[src/rtl/btn_pkg.sv]
// Shared types and helpers for the button conditioner.
// Holds the per-channel FSM state encoding and the counter-width helper.
package btn_pkg;

  typedef enum logic [1:0] {
    IDLE         = 2'd0,
    PRESS_WAIT   = 2'd1,
    HELD         = 2'd2,
    RELEASE_WAIT = 2'd3
  } btn_state_e;

  // Width of a counter that must hold values 0..n without wrapping.
  function automatic int cnt_width(input int n);
    return $clog2(n) + 1;
  endfunction

  // Larger of two cycle counts; sizes the shared repeat counter.
  function automatic int max_cycles(input int a, input int b);
    return (a > b) ? a : b;
  endfunction

endpackage

[src/rtl/btn_chan.sv]
// One button channel: synchroniser, debounce FSM and pulse generation.
// Auto-repeat while held is built only when BTN_COND_REPEAT_EN is defined.
module btn_chan
  import btn_pkg::*;
#(
  parameter int SYNC_STAGES     = 2,
  parameter int DEBOUNCE_CYCLES = 250000
`ifdef BTN_COND_REPEAT_EN
  ,
  parameter int HOLD_CYCLES     = 50000000,
  parameter int REPEAT_CYCLES   = 10000000
`endif
) (
  input  logic clk,
  input  logic reset,
  input  logic raw,
  output logic level,
  output logic press,
  output logic release_pulse
);

  localparam int CNT_W = cnt_width(DEBOUNCE_CYCLES);
  localparam logic [CNT_W-1:0] CNT_ONE  = CNT_W'(1);
  localparam logic [CNT_W-1:0] CNT_LAST = CNT_W'(DEBOUNCE_CYCLES - 1);

  logic [SYNC_STAGES-1:0] sync_q;
  logic [SYNC_STAGES-1:0] sync_d;
  logic                   sync;

  btn_state_e       state_q;
  btn_state_e       state_d;
  logic [CNT_W-1:0] cnt_q;
  logic [CNT_W-1:0] cnt_d;
  logic             level_q;
  logic             level_d;
  logic             press_q;
  logic             press_d;
  logic             rel_q;
  logic             rel_d;
  logic             rpt_fire;

  // Shift the raw level through the synchroniser chain.
  always_comb begin
    sync_d = {sync_q[SYNC_STAGES-2:0], raw};
  end

  assign sync = sync_q[SYNC_STAGES-1];

`ifdef BTN_COND_REPEAT_EN
  localparam int RPT_W = cnt_width(max_cycles(HOLD_CYCLES, REPEAT_CYCLES));
  localparam logic [RPT_W-1:0] HOLD_LAST = RPT_W'(HOLD_CYCLES - 1);
  localparam logic [RPT_W-1:0] RPT_LAST  = RPT_W'(REPEAT_CYCLES - 1);

  logic [RPT_W-1:0] rpt_cnt_q;
  logic [RPT_W-1:0] rpt_cnt_d;
  logic             rpt_phase_q;
  logic             rpt_phase_d;

  // Time the hold delay, then the repeat interval, while stably held.
  always_comb begin
    rpt_cnt_d   = rpt_cnt_q;
    rpt_phase_d = rpt_phase_q;
    rpt_fire    = 1'b0;
    if (state_q == HELD && sync) begin
      if (!rpt_phase_q) begin
        if (rpt_cnt_q == HOLD_LAST) begin
          rpt_fire    = 1'b1;
          rpt_cnt_d   = '0;
          rpt_phase_d = 1'b1;
        end else begin
          rpt_cnt_d = rpt_cnt_q + RPT_W'(1);
        end
      end else begin
        if (rpt_cnt_q == RPT_LAST) begin
          rpt_fire  = 1'b1;
          rpt_cnt_d = '0;
        end else begin
          rpt_cnt_d = rpt_cnt_q + RPT_W'(1);
        end
      end
    end else begin
      rpt_cnt_d   = '0;
      rpt_phase_d = 1'b0;
    end
  end

  // Repeat timer registers; cleared whenever the channel leaves HELD.
  always_ff @(posedge clk or posedge reset) begin
    if (reset) begin
      rpt_cnt_q   <= '0;
      rpt_phase_q <= 1'b0;
    end else begin
      rpt_cnt_q   <= rpt_cnt_d;
      rpt_phase_q <= rpt_phase_d;
    end
  end
`else
  assign rpt_fire = 1'b0;
`endif

  // Debounce FSM: accept a level change after enough stable samples.
  always_comb begin
    state_d = state_q;
    cnt_d   = cnt_q;
    level_d = level_q;
    press_d = 1'b0;
    rel_d   = 1'b0;
    unique case (state_q)
      IDLE: begin
        if (sync) begin
          state_d = PRESS_WAIT;
          cnt_d   = CNT_ONE;
        end
      end
      PRESS_WAIT: begin
        if (!sync) begin
          state_d = IDLE;
          cnt_d   = '0;
        end else if (cnt_q == CNT_LAST) begin
          state_d = HELD;
          cnt_d   = '0;
          level_d = 1'b1;
          press_d = 1'b1;
        end else begin
          cnt_d = cnt_q + CNT_ONE;
        end
      end
      HELD: begin
        if (!sync) begin
          state_d = RELEASE_WAIT;
          cnt_d   = CNT_ONE;
        end else begin
          press_d = rpt_fire;
        end
      end
      RELEASE_WAIT: begin
        if (sync) begin
          state_d = HELD;
          cnt_d   = '0;
        end else if (cnt_q == CNT_LAST) begin
          state_d = IDLE;
          cnt_d   = '0;
          level_d = 1'b0;
          rel_d   = 1'b1;
        end else begin
          cnt_d = cnt_q + CNT_ONE;
        end
      end
      default: begin
        state_d = IDLE;
        cnt_d   = '0;
        level_d = 1'b0;
      end
    endcase
  end

  // Channel state registers; reset clears everything mid-debounce too.
  always_ff @(posedge clk or posedge reset) begin
    if (reset) begin
      sync_q  <= '0;
      state_q <= IDLE;
      cnt_q   <= '0;
      level_q <= 1'b0;
      press_q <= 1'b0;
      rel_q   <= 1'b0;
    end else begin
      sync_q  <= sync_d;
      state_q <= state_d;
      cnt_q   <= cnt_d;
      level_q <= level_d;
      press_q <= press_d;
      rel_q   <= rel_d;
    end
  end

  assign level         = level_q;
  assign press         = press_q;
  assign release_pulse = rel_q;

endmodule

[src/rtl/btn_conditioner.sv]
// Multi-channel button conditioner: N_BTN independent debounced channels.
// Define BTN_COND_REPEAT_EN to add press auto-repeat while a button is held.
module btn_conditioner
  import btn_pkg::*;
#(
  parameter int N_BTN           = 3,
  parameter int SYNC_STAGES     = 2,
  parameter int DEBOUNCE_CYCLES = 250000,
  parameter int HOLD_CYCLES     = 50000000,
  parameter int REPEAT_CYCLES   = 10000000
) (
  input  logic             clk,
  input  logic             reset,
  input  logic [N_BTN-1:0] btn_raw,
  output logic [N_BTN-1:0] level,
  output logic [N_BTN-1:0] press,
  output logic [N_BTN-1:0] release_pulse
);

  if (N_BTN < 1 || N_BTN > 32 ||
      SYNC_STAGES < 2 || SYNC_STAGES > 4 ||
      DEBOUNCE_CYCLES < 2 ||
      DEBOUNCE_CYCLES > (1 << 24) ||
      HOLD_CYCLES < 1 || REPEAT_CYCLES < 1) begin : g_bad_cfg
    $error("btn_conditioner: parameter out of range");
  end

  for (genvar i = 0; i < N_BTN; i++) begin : g_chan
    btn_chan #(
      .SYNC_STAGES     (SYNC_STAGES),
      .DEBOUNCE_CYCLES (DEBOUNCE_CYCLES)
`ifdef BTN_COND_REPEAT_EN
      ,
      .HOLD_CYCLES     (HOLD_CYCLES),
      .REPEAT_CYCLES   (REPEAT_CYCLES)
`endif
    ) u_chan (
      .clk           (clk),
      .reset         (reset),
      .raw           (btn_raw[i]),
      .level         (level[i]),
      .press         (press[i]),
      .release_pulse (release_pulse[i])
    );
  end

endmodule

[config.mk]
export PLATFORM = ihp-sg13g2
export DESIGN_NAME = btn_conditioner
export DESIGN_NICKNAME = d
export VERILOG_FILES = /design/src/rtl/btn_pkg.sv /design/src/rtl/btn_chan.sv /design/src/rtl/btn_conditioner.sv
export SDC_FILE = /design/constraint.sdc
export NUM_CORES = 1
export LEC_CHECK = 0
export BUFFER_PORTS_ARGS = -buffer_cell sg13g2_buf_2
export CAP_MARGIN = 20
export CORE_ASPECT_RATIO = 0.7
export CORE_UTILIZATION = 45
export CTS_CLUSTER_SIZE = 5
export DETAILED_ROUTE_END_ITERATION = 7
export GPL_TIMING_DRIVEN = 0
export PLACE_DENSITY_LB_ADDON = 0.12
export SLEW_MARGIN = 30
export SYNTH_ARGS = -nofsm -noshare
export SYNTH_HDL_FRONTEND = slang
export SYNTH_SLANG_ARGS = --single-unit
[constraint.sdc]
create_clock -name clk -period 1.7 [get_ports clk]
set_input_delay 0.255 -clock clk [delete_from_list [all_inputs] [get_ports clk]]
set_output_delay 0.255 -clock clk [all_outputs]
set_load 0.005 [all_outputs]
==> results of run 1 <==
==> state kept, by name, summed over array words and instances (netlist names) <==
register and flops:
g_chan.u_chan.sync_q 6, g_chan.u_chan.level 3, g_chan.u_chan.release_pulse 3, g_chan.u_chan.state_q 6, g_chan.u_chan.press 3, g_chan.u_chan.cnt_q 57
==> through the flow <==
| stage | setup slack [ns] | utilization, % | power, mW | instances |
|---|---|---|---|---|
| after floorplan | 0.559 | - | 2.67 | 474 |
| after global placement | 0.205 | 47.6 | 2.71 | 487 |
| after detailed placement | 0.0229 | 48.6 | 2.72 | 510 |
| after CTS | 0.00665 | 53.2 | 4.75 | 529 |
| after global routing | 0.00187 | 53.2 | 4.84 | 529 |
| final | 0.154 | 53.2 | 4.70 | 529 |
==> power by group through the flow <==
| stage | Clock (mW) | Sequential [mW] | Combinational, mW |
|---|---|---|---|
| 2_1_floorplan | 0 | 2.55 | 0.126 |
| 3_3_place_gp | 0 | 2.55 | 0.158 |
| 3_5_place_dp | 0 | 2.55 | 0.172 |
| 4_1_cts | 2.04 | 2.53 | 0.173 |
| 5_1_grt | 2.12 | 2.53 | 0.191 |
| 6_report | 2.00 | 2.53 | 0.170 |
==> worst max path at each step <==
stage / from / to / slack, ns / cells past startpoint
after floorplan: reset / g_chan[0].u_chan.cnt_q[0] / 0.56 / 1
after global placement: reset / g_chan[0].u_chan.cnt_q[1] / 0.21 / 2
after detailed placement: g_chan[0].u_chan.cnt_q[0] / g_chan[0].u_chan.level / 0.02 / 11
after CTS: g_chan[0].u_chan.cnt_q[0] / g_chan[0].u_chan.level / 0.007 / 11
after global routing: g_chan[0].u_chan.cnt_q[0] / g_chan[0].u_chan.level / 0.002 / 11
final: g_chan[0].u_chan.cnt_q[0] / g_chan[0].u_chan.level / 0.15 / 11
==> layer usage <==
layer | up-vias | wire length, um | track usage (%)
Metal5 | - | 0 | 0
Metal4 | 0 | 152 | 0
Metal3 | 36 | 5840 | 11.1
Metal2 | 1446 | 6220 | 14.9
Metal1 | 1785 | - | -
==> synth_stat cells, types with 2 or more instances <==
cell | count | share of area, %
sg13g2_nand2_1 | 46 | 4.3
sg13g2_dfrbpq_1 | 78 | 49
sg13g2_buf_4 | 12 | 2.2
sg13g2_nor2b_1 | 2 | 0.23
sg13g2_and2_1 | 9 | 1.1
sg13g2_inv_1 | 25 | 1.8
sg13g2_nor4_1 | 10 | 1.4
sg13g2_nor4_2 | 8 | 2.2
sg13g2_buf_8 | 5 | 1.5
sg13g2_and4_1 | 4 | 0.75
sg13g2_a21oi_1 | 16 | 1.9
sg13g2_nor2_2 | 4 | 0.56
sg13g2_nand4_1 | 24 | 3.4
sg13g2_and3_1 | 2 | 0.33
sg13g2_nand3b_1 | 2 | 0.33
sg13g2_nand2b_1 | 12 | 1.4
sg13g2_or4_1 | 3 | 0.56
sg13g2_or2_1 | 10 | 1.2
sg13g2_buf_1 | 14 | 1.3
sg13g2_o21ai_1 | 51 | 6.0
sg13g2_buf_2 | 12 | 1.4
sg13g2_a21o_1 | 8 | 1.3
sg13g2_xor2_1 | 17 | 3.2
sg13g2_xnor2_1 | 14 | 2.6
sg13g2_nor2_1 | 35 | 3.3
sg13g2_nor3_1 | 15 | 1.8
sg13g2_a22oi_1 | 4 | 0.56
sg13g2_nand3_1 | 28 | 3.3
==> repair_timing <==
item | in CTS | in global routing
hold endpoints to repair | 0 | 0
gates resized for setup | 0 | 2
setup endpoints to repair | 0 | 6
==> cells by family after synthesis <==
group           Yosys count  synth area share (%)
xor+xnor                 31                  5.80
simple gates            216                  26.3
flops                    78                  49.2
buf+inv                  69                  8.81
compound gates           80                  9.88
==> cell type report <==
class / instances / share of cell area, %
repair buffers: 36 / 3.27
plain buffers: 44 / 6.22
clock buffers: 17 / 8.50
multi-input cells: 327 / 37.0
flip-flops and latches: 78 / 43.4
clock inverters: 2 / 0.124
inverters: 25 / 1.56
==> impl_metrics.py, run 1 <==
metrics = {
    "finish": {
        "drive_above_1_share_pct": 14.4,
        "fillerInstances": 897,
        "layout_commonest_cell": "sg13g2_dfrbpq_1",
        "diodes": 0,
        "combined_area_of_the_multi_input_logic_cells_um2": 3260,
        "flow.area_growth_from_synthesis_pct": 13.5,
        "stdcell_area_um2": 8810,
        "nets_finish": 534,
        "area_of_all_sequential_standard_cells_um2": 3820,
        "mostFrequentLayoutCells": "78 x sg13g2_dfrbpq_1, 51 x sg13g2_o21ai_1, 46 x sg13g2_nand2_1",
    },
    "floorplanning": {
        "die_h_um": 145,
        "floorplan.core_area_um2": 16600,
        "num_tap_cells": 0,
        "chipWidth_um": 192,
        "initial_core_util_pct": 46.9,
        "std_cell_rows": 28,
        "io_pins": 14,
        "fp.dieArea_um2": 27800,
    },
    "setup_path": {
        "worst_path_largest_cell_delay_ns": 0.19,
        "critical_path.endpoint_type": "flop",
        "r2r_setup_slack_ns": 0.15,
        "critical-path-top-delay-family": "buffers and inverters",
        "start_kind": "flop",
        "worstReg2RegEnd": "g_chan[0].u_chan.level",
        "critical_path.n_buffers_inverters": 6,
        "required_time_of_the_critical_path_ns": 1.88,
        "worst_path_max_delay_cell": "sg13g2_dfrbpq_1",
        "worst_case_reg_to_reg_path_depth": 11,
        "worst_r2r_startpoint": "g_chan[0].u_chan.cnt_q[0]",
        "critPathMaxFanout": 8,
        "arrival_ns": 1.72,
        "worst_setup_path_type": "flop to flop",
        "worstPathCellList": "buf_8, buf_1, nand4_1, buf_4, buf_2, nor2_1, nand4_1, buf_4, buf_2, nor4_2, nand3b_1",
    },
    "logic_synthesis": {
        "synthCells": 474,
        "synthesis.yosys.warnings": 1,
        "syn-num-nets": 479,
        "post_synth.cell_area_avg_um2": 16.4,
        "synth_seq_area_share_pct": 49.2,
        "dominantRegCellSynth": "sg13g2_dfrbpq_1",
        "distinct_cell_type_count_of_the_synthesized_netlist": 32,
        "netlist_area_um2": 7760,
        "register_bit_total_from_synthesis": 78,
    },
    "detailed_routing": {
        "routed_wirelength_mm": 12.2,
        "detailedRoute.firstPassIterationCount": 4,
        "avgRoutedWirePerCell_um": 23.1,
        "drt.antenna.violating_nets": 0,
        "detailroute.via_count": 3267,
        "vias_per_cell": 6.18,
        "detail_route.drc_violations": 0,
        "dr.first_iter.drc_count": 147,
    },
    "clock_network": {
        "ctsHtreeMaxLevel": 4,
        "cts.repair_timing.setup_buffer_count": 0,
        "worst_setup_hold_path_clk_slew_ns": 0.03,
        "cts_max_path_buffers": 2,
        "number_of_buffers_created_by_cts": 17,
        "tritoncts": "done",
        "numClockSinks": 78,
        "worstSkewPairLatency_ns": 0.30,
        "cts_root_buf": "sg13g2_buf_8",
        "hold_fix_buffer_count_after_cts": 0,
    },
    "global_route": {
        "track_usage_pct": 6.41,
        "grt_first_pass_wirelength_mm": 20.9,
        "grt_start_max_net_pins": 17,
        "globalRoute.totalOverflow": 0,
        "grt_antenna_before_repair": 0,
        "grt_pass1_vias": 3464,
    },
    "timing": {
        "totalNegativeSetupSlack_ns": 0,
        "timing_worst_slew_pin_value_ns": 0.350,
        "clock-skew-final_ns": 0.00992,
        "rsz0062_at_grt": "no",
        "final_max_slew_viol_count": 0,
        "slew-limit-headroom_pct": 86.0,
        "max_fanout_violation_count": 1,
        "hold_fails_final_rpt": 0,
        "setup_viol_count_final": 0,
        "finalWorstPathRequiredPeriod_ns": 1.55,
        "fin_crit_sh_pct": 90.9,
        "finalHoldWorstSlack_ns": 0.0436,
        "fmax_mhz": 647,
    },
    "power_and_ir_drop": {
        "clock_power_share_pct": 42.6,
        "internal_power_mw": 3.99,
        "worst_ir_drop_vdd_uv": 22400,
        "comb_power_share_pct": 3.6,
        "netSwitchingFraction_pct": 15.1,
        "power_density_nw_per_um2": 534,
        "seq_power_share_pct": 53.8,
        "p_switching_uw": 711,
        "cellLeakagePower_nw": 543,
    },
    "hold_path": {
        "min_path_type": "input pin to flop",
        "min_from": "btn_raw[0]",
        "hold_path_depth": 1,
        "timing.hold.worst_endpoint": "g_chan[0].u_chan.sync_q[0]",
    },
    "run": {
        "max_cap_viol_count": 0,
    },
    "place": {
        "buffer_ports.inserted": 13,
        "gp_routability_congestion": 0.457,
        "dpl-instance-area_um2": 8050,
        "post-dp-hpwl_mm": 9.04,
    },
    "run_status": {
        "violations": "max-fanout violations",
        "status": "finished, violations left",
    },
}
(Power assumes the default switching activity.)
==> run 2, diff against run 1 <==
--- a/config.mk
+++ b/config.mk
@@ -9,6 +9,7 @@
 export CAP_MARGIN = 20
 export CORE_ASPECT_RATIO = 0.7
 export CORE_UTILIZATION = 45
+export CTS_BUF_LIST = sg13g2_buf_2 sg13g2_buf_4 sg13g2_buf_8
 export CTS_CLUSTER_SIZE = 5
 export DETAILED_ROUTE_END_ITERATION = 7
 export GPL_TIMING_DRIVEN = 0
==> impl_metrics.py, run 2 (synthesized netlist as in run 1, its figures left out) <==
metrics = {
    "timing": {
        "totalNegativeSetupSlack_ns": 0,
        "rsz0062_at_grt": "no",
        "finalHoldWorstSlack_ns": 0.116,
        "finalWorstPathRequiredPeriod_ns": 1.55,
        "timing_worst_slew_pin_value_ns": 0.352,
        "setup_slack_ns": 0.154,
        "clock-skew-final_ns": 0.00473,
        "max_fanout_violation_count": 1,
        "fmax_mhz": 647,
        "hold_fails_final_rpt": 0,
        "fin_crit_sh_pct": 91.0,
        "final_max_slew_viol_count": 0,
        "setup_viol_count_final": 0,
        "slew-limit-headroom_pct": 86.0,
    },
    "run_status": {
        "violations": "max-fanout violations",
        "status": "finished, violations left",
    },
    "floorplanning": {
        "fp.dieArea_um2": 27800,
        "initial_core_util_pct": 46.9,
        "std_cell_rows": 28,
        "floorplan.core_area_um2": 16600,
        "num_tap_cells": 0,
        "die_h_um": 145,
        "chipWidth_um": 192,
        "io_pins": 14,
    },
    "setup_path": {
        "worst_case_reg_to_reg_path_depth": 11,
        "r2r_setup_slack_ns": 0.15,
        "worst_path_max_delay_cell": "sg13g2_dfrbpq_1",
        "start_kind": "flop",
        "crit_cells": 11,
        "worstReg2RegEnd": "g_chan[0].u_chan.level",
        "worst_setup_path_type": "flop to flop",
        "worstPathCellList": "buf_8, buf_1, nand4_1, buf_4, buf_2, nor2_1, nand4_1, buf_4, buf_2, nor4_2, nand3b_1",
        "critical_path.n_buffers_inverters": 6,
        "critPathMaxFanout": 8,
        "worst_path_largest_cell_delay_ns": 0.19,
        "required_time_of_the_critical_path_ns": 1.81,
        "arrival_ns": 1.65,
        "critical-path-top-delay-family": "buffers and inverters",
        "crit_start": "g_chan[0].u_chan.cnt_q[0]",
        "worst_r2r_startpoint": "g_chan[0].u_chan.cnt_q[0]",
        "critical_path.endpoint_type": "flop",
    },
    "finish": {
        "drive_above_1_share_pct": 14.4,
        "fillerInstances": 929,
        "nets_finish": 534,
        "postLayoutCoreUtil_pct": 51.1,
        "reg.largest.list": "g_chan.u_chan.cnt_q (57), g_chan.u_chan.state_q (6), g_chan.u_chan.sync_q (6)",
        "largest_register_ffs": 57,
        "combined_area_of_the_multi_input_logic_cells_um2": 3260,
        "layout_commonest_cell": "sg13g2_dfrbpq_1",
        "registers.top_by_ff_count": "g_chan.u_chan.cnt_q",
        "area_of_all_sequential_standard_cells_um2": 3820,
        "diodes": 0,
        "flow.area_growth_from_synthesis_pct": 9.04,
        "mostFrequentLayoutCells": "78 x sg13g2_dfrbpq_1, 51 x sg13g2_o21ai_1, 46 x sg13g2_nand2_1",
    },
    "clock_network": {
        "hold_fix_buffer_count_after_cts": 0,
        "cts_root_buf": "sg13g2_buf_8",
        "worst_setup_hold_path_clk_slew_ns": 0.03,
        "worstSkewPairLatency_ns": 0.23,
        "numClockSinks": 78,
        "ctsHtreeMaxLevel": 4,
        "cts_max_path_buffers": 2,
        "tritoncts": "done",
        "number_of_buffers_created_by_cts": 17,
    },
    "detailed_routing": {
        "avgRoutedWirePerCell_um": 23.3,
        "detailroute.wirelength.metal3_mm": 5.90,
        "vias_per_cell": 6.22,
        "detailedRoute.firstPassIterationCount": 4,
        "detail_route.drc_violations": 0,
        "metal4_length_um": 117,
        "detailroute.via_count": 3293,
        "drt.antenna.violating_nets": 0,
        "routed_wirelength_mm": 12.3,
        "dr.first_iter.drc_count": 144,
        "routedLengthmetal2_mm": 6.28,
    },
    "global_route": {
        "grt_first_pass_wirelength_mm": 20.9,
        "track_usage_pct": 6.32,
        "grt_pass1_vias": 3478,
        "grt_antenna_before_repair": 0,
        "grt_start_max_net_pins": 17,
        "globalRoute.totalOverflow": 0,
    },
    "hold_path": {
        "timing.hold.worst_endpoint": "g_chan[2].u_chan.sync_q[0]",
        "min_from": "btn_raw[2]",
        "min_path_type": "input pin to flop",
        "hold_path_depth": 1,
    },
    "place": {
        "buffer_ports.inserted": 13,
        "gp_routability_congestion": 0.457,
        "setup_slack_at_placement_ns": 0.0229,
        "post-dp-hpwl_mm": 9.04,
    },
    "power_and_ir_drop": {
        "worst_ir_drop_vdd_uv": 18200,
        "cellLeakagePower_nw": 553,
        "power_density_nw_per_um2": 462,
    },
    "run": {
        "max_cap_viol_count": 0,
    },
}
==> run 2: changes by cell type in the layout (fill, tap and decap cells not counted) <==
cell | before | now
sg13g2_buf_16 | 17 | 1
sg13g2_buf_8 | 6 | 22
==> run 2: where the power goes <==
group	internal (mW)	switching, mW
combinational	0.0707	0.100
clock	0.730	0.478
sequential	2.51	0.0184
==> run 2: how the worst max path moves through the flow <==
| stage | slack, ns | endpoint |
|---|---|---|
| after floorplan | 0.56 | g_chan[0].u_chan.cnt_q[0] |
| after global placement | 0.21 | g_chan[0].u_chan.cnt_q[1] |
| after detailed placement | 0.02 | g_chan[0].u_chan.level |
| after CTS | 0.007 | g_chan[0].u_chan.level |
| after global routing | 0.002 | g_chan[0].u_chan.level |
| final | 0.15 | g_chan[0].u_chan.level |
==> run 2: area by class of cell <==
type	count	area share, %
plain buffers	44	6.47
repair buffers	36	3.41
clock buffers	17	4.74
inverters	25	1.63
flip-flops and latches	78	45.1
clock inverters	2	0.129
multi-input cells	327	38.5
==> run 2: timing repair <==
item / 4_1_cts / 5_1_grt
resized for setup: 0 / 2
endpoints found under the setup margin: 0 / 6
setup buffers: 0 / 0
==> run 2: per-layer routing <==
metal	vias up	part of all wire, %	GRT usage, %
Metal5	-	0	0
Metal4	0	0.95	0
Metal3	38	48	11.1
Metal2	1465	51	14.5
Metal1	1790	-	-
==> run 2: metrics by stage <==
| step | cells | instance area [um^2] | power (mW) |
|---|---|---|---|
| 2_1_floorplan | 474 | 7770 | 2.67 |
| 3_3_place_gp | 487 | 7880 | 2.71 |
| 3_5_place_dp | 510 | 8050 | 2.72 |
| 4_1_cts | 529 | 8460 | 3.94 |
| 5_1_grt | 529 | 8470 | 4.03 |
| 6_report | 529 | 8470 | 3.91 |
==> run 3, diff against run 2 <==
--- a/config.mk
+++ b/config.mk
@@ -5,15 +5,16 @@
 export SDC_FILE = /design/constraint.sdc
 export NUM_CORES = 1
 export LEC_CHECK = 0
-export BUFFER_PORTS_ARGS = -buffer_cell sg13g2_buf_2
 export CAP_MARGIN = 20
 export CORE_ASPECT_RATIO = 0.7
 export CORE_UTILIZATION = 45
 export CTS_BUF_LIST = sg13g2_buf_2 sg13g2_buf_4 sg13g2_buf_8
 export CTS_CLUSTER_SIZE = 5
 export DETAILED_ROUTE_END_ITERATION = 7
+export DONT_BUFFER_PORTS = 1
 export GPL_TIMING_DRIVEN = 0
 export PLACE_DENSITY_LB_ADDON = 0.12
+export SKIP_LAST_GASP = 1
 export SLEW_MARGIN = 30
 export SYNTH_ARGS = -nofsm -noshare
 export SYNTH_HDL_FRONTEND = slang
==> impl_metrics.py, run 3 (synthesized netlist as in run 1, its figures left out) <==
metrics = {
    "place": {
        "post-dp-hpwl_mm": 9.31,
        "gp_routability_congestion": 0.462,
        "dpl-instance-area_um2": 7940,
        "buffer_ports.inserted": 0,
    },
    "clock_network": {
        "number_of_buffers_created_by_cts": 17,
        "numClockSinks": 78,
        "worstSkewPairLatency_ns": 0.23,
        "cts_root_buf": "sg13g2_buf_8",
        "tritoncts": "done",
        "ctsHtreeMaxLevel": 4,
        "cts_max_path_buffers": 2,
        "cts.repair_timing.setup_buffer_count": 0,
        "worst_setup_hold_path_clk_slew_ns": 0.03,
    },
    "finish": {
        "drive_above_1_share_pct": 12.2,
        "nets_finish": 522,
        "largest_register_ffs": 57,
        "fillerInstances": 954,
        "mostFrequentLayoutCells": "78 x sg13g2_dfrbpq_1, 51 x sg13g2_o21ai_1, 46 x sg13g2_nand2_1",
        "diodes": 0,
        "layout_commonest_cell": "sg13g2_dfrbpq_1",
        "stdcell_area_um2": 8360,
        "reg.largest.list": "g_chan.u_chan.cnt_q (57), g_chan.u_chan.state_q (6), g_chan.u_chan.sync_q (6)",
        "registers.top_by_ff_count": "g_chan.u_chan.cnt_q",
        "flow.area_growth_from_synthesis_pct": 7.62,
    },
    "floorplanning": {
        "die_h_um": 145,
        "chipWidth_um": 192,
        "std_cell_rows": 28,
        "initial_core_util_pct": 46.9,
        "io_pins": 14,
        "num_tap_cells": 0,
        "floorplan.core_area_um2": 16600,
        "fp.dieArea_um2": 27800,
    },
    "timing": {
        "timing_worst_slew_pin_value_ns": 0.323,
        "hold_fails_final_rpt": 0,
        "final_max_slew_viol_count": 0,
        "setup_viol_count_final": 0,
        "finalWorstPathRequiredPeriod_ns": 1.54,
        "rsz0062_at_grt": "no",
        "fin_crit_sh_pct": 90.8,
        "totalNegativeSetupSlack_ns": 0,
        "fmax_mhz": 648,
        "clock-skew-final_ns": 0.00623,
        "max_fanout_violation_count": 1,
        "slew-limit-headroom_pct": 87.1,
    },
    "setup_path": {
        "critical_path.endpoint_type": "flop",
        "worstPathCellList": "buf_8, buf_1, nand4_1, buf_4, buf_2, nor2_1, nand4_1, buf_4, buf_2, nor4_2, nand3b_1",
        "critical_path.n_buffers_inverters": 6,
        "worst_path_largest_cell_delay_ns": 0.19,
        "worst_setup_path_type": "flop to flop",
        "start_kind": "flop",
        "critPathMaxFanout": 8,
        "required_time_of_the_critical_path_ns": 1.81,
        "worst_path_max_delay_cell": "sg13g2_dfrbpq_1",
        "arrival_ns": 1.65,
        "critical-path-top-delay-family": "buffers and inverters",
    },
    "detailed_routing": {
        "routed_wirelength_mm": 12.5,
        "detailroute.via_count": 3327,
        "drt.antenna.violating_nets": 0,
        "dr.first_iter.drc_count": 223,
        "detailedRoute.firstPassIterationCount": 4,
        "avgRoutedWirePerCell_um": 24.2,
        "detail_route.drc_violations": 0,
        "vias_per_cell": 6.44,
    },
    "power_and_ir_drop": {
        "power_density_nw_per_um2": 467,
        "cellLeakagePower_nw": 553,
        "post-layout-total-power_mw": 3.90,
        "worst_ir_drop_vdd_uv": 10500,
    },
    "run_status": {
        "status": "finished, violations left",
        "violations": "max-fanout violations",
    },
    "global_route": {
        "track_usage_pct": 6.46,
        "grt_start_max_net_pins": 17,
        "globalRoute.totalOverflow": 0,
        "grt_first_pass_wirelength_mm": 21.3,
        "grt_pass1_vias": 3509,
        "grt_antenna_before_repair": 0,
    },
    "run": {
        "max_cap_viol_count": 0,
    },
    "hold_path": {
        "min_path_type": "input pin to flop",
    },
}
-- run 3: cell count changes in the layout (fill, tap and decap cells not counted) --
| cell | previous run | this run |
|---|---|---|
| sg13g2_buf_1 | 35 | 36 |
| sg13g2_buf_2 | 27 | 14 |
-- run 3: worst reg2reg max path, stage by stage (launching register included) --
cell and delay (ns):
sg13g2_dfrbpq_1 0.19, sg13g2_buf_8 0.07, sg13g2_buf_1 0.14, sg13g2_nand4_1 0.13
sg13g2_buf_4 0.11, sg13g2_buf_2 0.11, sg13g2_nor2_1 0.07, sg13g2_nand4_1 0.13
sg13g2_buf_4 0.11, sg13g2_buf_2 0.13, sg13g2_nor4_2 0.12, sg13g2_nand3b_1 0.10
-- run 3: cell type report --
class	instances	area [um^2]	area share, %
sequential	78	3820	45.7
multi-input combinational	327	3260	39.0
buffer	44	548	6.56
clock buffer	17	401	4.80
timing repair buffer	24	178	2.13
inverter	25	138	1.65
clock inverter	2	10.9	0.130
-- run 3: metrics by stage --
stage	setup WS, ns	utilization [%]	cells	hold WS (ns)
detailed placement	0.0672	47.9	498	0.184
finish	0.156	50.4	517	0.0580
CTS	0.0451	50.4	517	0.0394
global placement	0.271	46.9	474	0.186
floorplan	0.559	-	474	0.184
global route	0.00407	50.4	517	0.0226
-- run 3: worst paths after layout --
| kind | end | slack, ns | depth (start not counted) | from |
|---|---|---|---|---|
| worst max-delay path | g_chan[0].u_chan.level | 0.16 | 11 | g_chan[0].u_chan.cnt_q[0] |
| worst min-delay path | g_chan[2].u_chan.sync_q[0] | 0.06 | 0 | btn_raw[2] |
| worst min register to register | g_chan[0].u_chan.sync_q[1] | 0.19 | 0 | g_chan[0].u_chan.sync_q[0] |
| max in group asynchronous | g_chan[0].u_chan.state_q[0] | 0.79 | 4 | reset |
| min in group asynchronous | g_chan[1].u_chan.cnt_q[6] | 0.33 | 2 | reset |
| worst max register to register | g_chan[0].u_chan.level | 0.16 | 11 | g_chan[0].u_chan.cnt_q[0] |
-- run 3: metal layers --
layer / part of all wire (%) / vias to the layer above / global-route usage (%) / routed length [um]
Metal1: - / 1759 / - / -
Metal2: 50 / 1514 / 14.7 / 6180
Metal3: 49 / 52 / 11.4 / 6080
Metal4: 1.8 / 2 / 0 / 223
Metal5: 0.0080 / - / 0 / 1
-- run 3: report_power, final --
| group | switching (mW) | internal (mW) |
|---|---|---|
| combinational | 0.101 | 0.0689 |
| clock | 0.469 | 0.730 |
| sequential | 0.0180 | 2.51 |
-- run 3: what timing repair did --
action | CTS | global route
endpoints found under the setup margin | 0 | 5
hold buffers | 0 | 0
gates resized for setup | 0 | 2
